--- src/rtl/cache_memory_controller.sv ---
`default_nettype none
// ============================================================================
// Module   : cache_memory_controller
// Purpose  : Memory-side partner of the cache. Accepts 33-bit requests into a
//            small in-order FIFO and services them one at a time against an
//            internal word-addressed RAM with a fixed access latency. Read
//            data is returned with a one-cycle memory_response_ready pulse.
// Ports    : clock, reset (async, active-high)
//            memory_request        [32]=write, [31:16]=address, [15:0]=data
//            memory_request_ready  request valid this cycle
//            memory_response       read data, held until the next read
//            memory_response_ready one-cycle pulse with read data
//            busy                  FIFO non-empty or FSM not idle
//            overflow              sticky: a request was dropped
//            fifo_count            current FIFO occupancy
// Revision : 1.0 - initial release
// ============================================================================
module cache_memory_controller #(
    parameter int ADDR_WIDTH     = 16,
    parameter int DATA_WIDTH     = 16,
    parameter int MEM_WORDS_LOG2 = 8,
    parameter int LATENCY        = 4,
    parameter int FIFO_DEPTH     = 4
) (
    input  logic                             clock,
    input  logic                             reset,
    input  logic [ADDR_WIDTH+DATA_WIDTH:0]   memory_request,
    input  logic                             memory_request_ready,
    output logic [DATA_WIDTH-1:0]            memory_response,
    output logic                             memory_response_ready,
    output logic                             busy,
    output logic                             overflow,
    output logic [2:0]                       fifo_count
);

    // Only the write flag, the RAM-indexing address bits and the data are kept.
    localparam int         c_ENTRY_W  = 1 + MEM_WORDS_LOG2 + DATA_WIDTH;
    localparam int         c_PTR_W    = (FIFO_DEPTH > 1) ? $clog2(FIFO_DEPTH) : 1;
    localparam logic [3:0] c_CNT_LOAD = 4'(LATENCY - 1);
    localparam logic [2:0] c_DEPTH    = 3'(FIFO_DEPTH);
    localparam int         c_WR_BIT   = ADDR_WIDTH + DATA_WIDTH;

    typedef enum logic [1:0] {
        ST_IDLE    = 2'd0,
        ST_ACCESS  = 2'd1,
        ST_RESPOND = 2'd2
    } state_t;

    state_t                      r_state;
    state_t                      w_next_state;
    logic                        w_pop;
    logic                        w_push;
    logic                        w_done;
    logic [2:0]                  r_count;
    logic [c_PTR_W-1:0]          r_wr_ptr;
    logic [c_PTR_W-1:0]          r_rd_ptr;
    logic [c_ENTRY_W-1:0]        r_fifo_mem [FIFO_DEPTH];
    logic [c_ENTRY_W-1:0]        w_entry_in;
    logic [c_ENTRY_W-1:0]        w_head;
    logic [3:0]                  r_counter;
    logic                        r_op_write;
    logic [MEM_WORDS_LOG2-1:0]   r_op_addr;
    logic [DATA_WIDTH-1:0]       r_op_data;
    logic [DATA_WIDTH-1:0]       r_ram [2**MEM_WORDS_LOG2];

    // Upper address bits alias onto the RAM and are intentionally dropped.
    generate
        if (MEM_WORDS_LOG2 < ADDR_WIDTH) begin : g_addr_unused
            logic w_unused_addr;
            assign w_unused_addr = ^memory_request[c_WR_BIT-1 : DATA_WIDTH+MEM_WORDS_LOG2];
        end
    endgenerate

    assign w_entry_in = {memory_request[c_WR_BIT],
                         memory_request[DATA_WIDTH +: MEM_WORDS_LOG2],
                         memory_request[DATA_WIDTH-1:0]};
    assign w_head     = r_fifo_mem[r_rd_ptr];

    function automatic logic [c_PTR_W-1:0] ptr_inc(input logic [c_PTR_W-1:0] p);
        return (p == c_PTR_W'(FIFO_DEPTH - 1)) ? '0 : p + c_PTR_W'(1);
    endfunction

    // ------------------------------------------------------------------------
    // FSM
    // ------------------------------------------------------------------------
    always_ff @(posedge clock or posedge reset) begin
        if (reset) r_state <= ST_IDLE;
        else       r_state <= w_next_state;
    end

    always_comb begin
        w_next_state = r_state;
        w_pop        = 1'b0;
        w_done       = 1'b0;
        case (r_state)
            ST_IDLE: begin
                // Pop only what was already stored: a same-edge push is not visible.
                if (r_count != 3'd0) begin
                    w_pop        = 1'b1;
                    w_next_state = ST_ACCESS;
                end
            end
            ST_ACCESS: begin
                if (r_counter == 4'd0) begin
                    w_done       = 1'b1;
                    w_next_state = r_op_write ? ST_IDLE : ST_RESPOND;
                end
            end
            ST_RESPOND: w_next_state = ST_IDLE;
            default:    w_next_state = ST_IDLE;
        endcase
    end

    // A full FIFO can still accept when the head leaves on the same edge.
    assign w_push = memory_request_ready && ((r_count != c_DEPTH) || w_pop);

    // ------------------------------------------------------------------------
    // Request FIFO
    // ------------------------------------------------------------------------
    always_ff @(posedge clock) begin
        if (w_push) r_fifo_mem[r_wr_ptr] <= w_entry_in;
    end

    always_ff @(posedge clock or posedge reset) begin
        if (reset) begin
            r_count  <= 3'd0;
            r_wr_ptr <= '0;
            r_rd_ptr <= '0;
            overflow <= 1'b0;
        end else begin
            if (w_push) r_wr_ptr <= ptr_inc(r_wr_ptr);
            if (w_pop)  r_rd_ptr <= ptr_inc(r_rd_ptr);
            case ({w_push, w_pop})
                2'b10:   r_count <= r_count + 3'd1;
                2'b01:   r_count <= r_count - 3'd1;
                default: r_count <= r_count;
            endcase
            if (memory_request_ready && !w_push) overflow <= 1'b1;
        end
    end

    // ------------------------------------------------------------------------
    // Operation registers, latency counter and read data
    // ------------------------------------------------------------------------
    always_ff @(posedge clock or posedge reset) begin
        if (reset) begin
            r_counter       <= 4'd0;
            r_op_write      <= 1'b0;
            r_op_addr       <= '0;
            r_op_data       <= '0;
            memory_response <= '0;
        end else begin
            if (w_pop) begin
                r_op_write <= w_head[c_ENTRY_W-1];
                r_op_addr  <= w_head[DATA_WIDTH +: MEM_WORDS_LOG2];
                r_op_data  <= w_head[DATA_WIDTH-1:0];
                r_counter  <= c_CNT_LOAD;
            end else if (r_state == ST_ACCESS && r_counter != 4'd0) begin
                r_counter <= r_counter - 4'd1;
            end
            if (w_done && !r_op_write) memory_response <= r_ram[r_op_addr];
        end
    end

    // RAM is deliberately not reset; reset only blocks a write on the abort edge.
    always_ff @(posedge clock) begin
        if (w_done && r_op_write && !reset) r_ram[r_op_addr] <= r_op_data;
    end

    assign memory_response_ready = (r_state == ST_RESPOND);
    assign busy                  = (r_count != 3'd0) || (r_state != ST_IDLE);
    assign fifo_count            = r_count;

endmodule
`default_nettype wire

--- config.mk ---
export PLATFORM = ihp-sg13g2
export DESIGN_NAME = cache_memory_controller
export DESIGN_NICKNAME = d
export VERILOG_FILES = /design/src/rtl/cache_memory_controller.sv
export SDC_FILE = /design/constraint.sdc
export NUM_CORES = 2
export LEC_CHECK = 0
export BUFFER_PORTS_ARGS = -buffer_cell sg13g2_buf_2
export CAP_MARGIN = 10
export CORE_ASPECT_RATIO = 0.7
export CORE_MARGIN = 20
export CORE_UTILIZATION = 60
export DETAILED_ROUTE_END_ITERATION = 10
export HOLD_SLACK_MARGIN = 0.06
export MAX_ROUTING_LAYER = Metal4
export PLACE_DENSITY = 0.8
export SLEW_MARGIN = 20
export SYNTH_ARGS = -nofsm -noshare
export SYNTH_HDL_FRONTEND = slang
export SYNTH_MEMORY_MAX_BITS = 65536
export SYNTH_SLANG_ARGS = --single-unit
--- constraint.sdc ---
create_clock -name clock -period 2 [get_ports clock]
set_input_delay 0.2 -clock clock [delete_from_list [all_inputs] [get_ports clock]]
set_output_delay 0.2 -clock clock [all_outputs]
set_load 0.05 [all_outputs]
==> run_results.csv <==
group,metric,value,unit
timing,hold_viol,0,
timing,worst_pin_slew,0.725,ns
placement,dpl.cell_count,18158,
placement,place_area,413000,um^2
synth,syn-cell-area,365000,um^2
setup_path,reg2reg_depth,14,
drt,routed_wl,830000,um
synth,syn_avg_cell_area,29.2,um^2
setup_path,cp.required,2.39,ns
clocking,clockBufferDepth,4,
synth,synth.area.top_cells,"dfrbpq_1, mux2_1, mux4_1",
clocking,cts.clk_slew.worst_paths,0.03,ns
clocking,cts_inserted_buffers,669,
synth,yosysWarnings,1,
pwr,sw_frac_of_total,0.228,
synth,syn_inst,12503,
setup_path,cp.depth,14,
layout,final_cells,19118,
synth,ys.flop_type,"dfrbpq_1",
pwr,power_switching,62.8,mW
setup_path,max_stage_delay,0.60,ns
timing,fin_skew,0.0299,ns
layout,area_growth_syn_to_layout,24.4,%
die,die_x,972,um
flow_run,drv_cap,0,
setup_path,path_class,"register to register",
setup_path,rrSetupSlack,-0.54,ns
clocking,clock_latency,0.53,ns
die,start_util,0.606,
synth,synth.most_common_cell,"mux2_1",
clocking,clock-sinks,4251,
placement,numPortBuffers,49,
layout,final_area,454000,um^2
die,core_area,602000,um^2
global_routing,grt_pass1_wl,1170000,um
setup_path,cp-start-kind,"register",
synth,synth_seq_cells,4251,
die,die_h,693,um
synth,ys_top_cells_by_count,"mux2_1, dfrbpq_1, mux4_1",
timing,setup_violations,16,
setup_path,cp_top_family,"buffers and inverters",
setup_path,cp.buffers_inverters,9,
pwr,max-vdd-ir-drop,17.1,mV
synth,ys_seq_area_frac,0.571,
die,taps,0,
setup_path,crit_slowest_cell,"nand4_1",
drt,drt_iter0_drc,7307,
placement,gp_congestion,0.663,
timing,period_share,1.27,
pwr,pwr-share-comb,0.257,
synth,synth_top_area_frac,0.571,
drt,drcViolationCount,0,
hold_path,whs_path_depth,3,
layout,drive_gt1_frac,0.156,
clocking,h-tree-depth,7,
timing,fmax,394,MHz
setup_path,endpoint_kind,"register",
die,pin_count,58,
placement,dp_worst_setup_slack,-0.865,ns
placement,hpwl,613000,um
clocking,cts_tree,"done",
synth,synth_area_leader_cell,"dfrbpq_1",
layout,nNetsFinal,19042,
die,die_area,673000,um^2
timing,setup_slack,-0.538,ns
clocking,cts-root-buf,"buf_16",
timing,maxSlewHeadroom,0.711,
setup_path,crit_chain,"buf_16 > buf_2 > buf_4 > inv_2 > buf_8 > buf_16 > buf_2 > mux2_2 > a22oi_1 > buf_2 > nand4_1 > buf_4 > nor4_2 > a22oi_1",
pwr,seqPwrFrac,0.439,
timing,slew_violations,0,
hold_path,hp-class,"input pin to register",
drt,drtPass1Iterations,5,
global_routing,grt_max_degree,17,
pwr,power_density,607,nW/um^2
pwr,total_power,276,mW
pwr,p_int,213,mW
status,status,"finished with violations",
setup_path,crit_path_frequent_cell,"buf_2",
setup_path,crit_fanout,7,
pwr,p_leak,13500,nW
drt,routedWlPerCell,43.4,um
global_routing,grt_overflow_total,0,
die,rows,171,
synth,synth_cell_types,38,
global_routing,track_usage,0.208,
timing,fanout_violations,10,
timing,rsz0062_at_grt,"yes",
timing,fin_crit,2.54,ns
setup_path,arrival,2.92,ns
drt,num_vias,122779,
drt,avgViaCountPerCell,6.42,
global_routing,grt_pass1_vias,131609,
drt,ant_nets,0,
layout,fillCellCount,20462,
global_routing,antenna_found_initial,14,
status,violations,"max-fanout violations, negative setup slack",
pwr,power_frac_clock,0.305,
timing,fin_hold_ws,0.291,ns
kinds of logic (layout without fill, tap and decap cells):
logic type | after synthesis | count (layout) | synth area share
AND/OR/NAND/NOR | 868 | 868 | 0.0212
multiplexers | 5561 | 5561 | 0.339
other | 1 | 4201 | 0.0000199
flip-flops | 4251 | 4251 | 0.571
AO/OA/AOI/OAI | 270 | 270 | 0.00760
XOR/XNOR | 5 | 5 | 0.000199
buffers and inverters | 1547 | 3962 | 0.0616
cell type report:
class,instances,area [um^2],share of cell area
diodes,5,27.2,0.0000599
clock buffers,778,35300,0.0777
inverters,27,158,0.000348
multi-input cells,6704,135000,0.297
flip-flops and latches,4251,208000,0.459
tie cells,4196,30500,0.0671
repair buffers,3157,45100,0.0993
power groups by stage:
stage          clock (mW)  combinational (mW)  sequential [mW]
2_1_floorplan           0                41.6              121
6_report             84.0                70.7              121
4_1_cts              83.3                68.4              121
5_1_grt              86.5                73.0              121
3_3_place_gp            0                65.5              122
3_5_place_dp            0                66.0              122
sequential cells by signal (all words and copies together) (netlist names):
name             cells
fifo_count           3
r_fifo_mem         100
r_op_data           16
r_wr_ptr             2
memory_response     16
r_op_write           1
r_op_addr            8
r_state              2
r_ram             4096
r_rd_ptr             2
overflow             1
r_counter            4
worst register-to-register path, delay by kind of cell (launching register included):
| family | cells | stage delay (ns) |
|---|---|---|
| DFF | 1 | 0.20 |
| buffers and inverters | 9 | 1.05 |
| and+or+nand+nor | 2 | 0.74 |
| AOI/OAI and AO/OA | 2 | 0.19 |
| muxes | 1 | 0.22 |
placed cells by master (no fill, tap or decap), types with 14 or more instances in the layout:
master and n:
nand3_1 85, buf_1 1206, nand2_2 191, nand4_1 25, a221oi_1 14, mux4_1 1139
nand2b_1 70, buf_2 524, buf_8 633, nor3_2 15, a21oi_1 26, tiehi 4196
nor4_2 22, a22oi_1 130, and2_1 14, nor2_2 27, buf_4 585, nand2_1 224
dfrbpq_1 4247, buf_16 942, nor3_1 45, dlygate4sd3_1 45, mux2_1 4404, nor2b_1 15
o21ai_1 91, inv_1 23, nor2_1 80, mux2_2 18
per-layer routing:
layer	up-vias	track usage	wire length, um
Metal5	-	-	0
Metal4	0	0.00489	29900
Metal3	3448	0.272	404000
Metal2	59743	0.331	395000
Metal1	59588	-	-
what timing repair did:
action,4_1_cts,5_1_grt
gates resized for setup,261,303
endpoints found under the hold margin,111,0
endpoints found under the setup margin,3144,1655
hold buffers,45,0
setup buffers,70,80
pin swaps,69,99
final timing paths:
kind,from,endpoint
worst min-delay path,memory_request[10],r_fifo_mem[0][10]
worst max-delay path,r_op_addr[0],memory_response[12]
worst min register to register,r_ram[121][9],r_ram[121][9]
worst max register to register,r_op_addr[0],memory_response[12]
max in group asynchronous,reset,r_op_data[8]
min in group asynchronous,reset,memory_response[7]
through the flow:
step	setup TNS, ns	utilization
after floorplan	0	-
after global placement	-197.58	0.685
after detailed placement	-233.12	0.685
after CTS	-6.40	0.749
after global routing	-9.60	0.754
final	-5.23	0.754
Note: power is estimated with default switching activity, not from simulation.
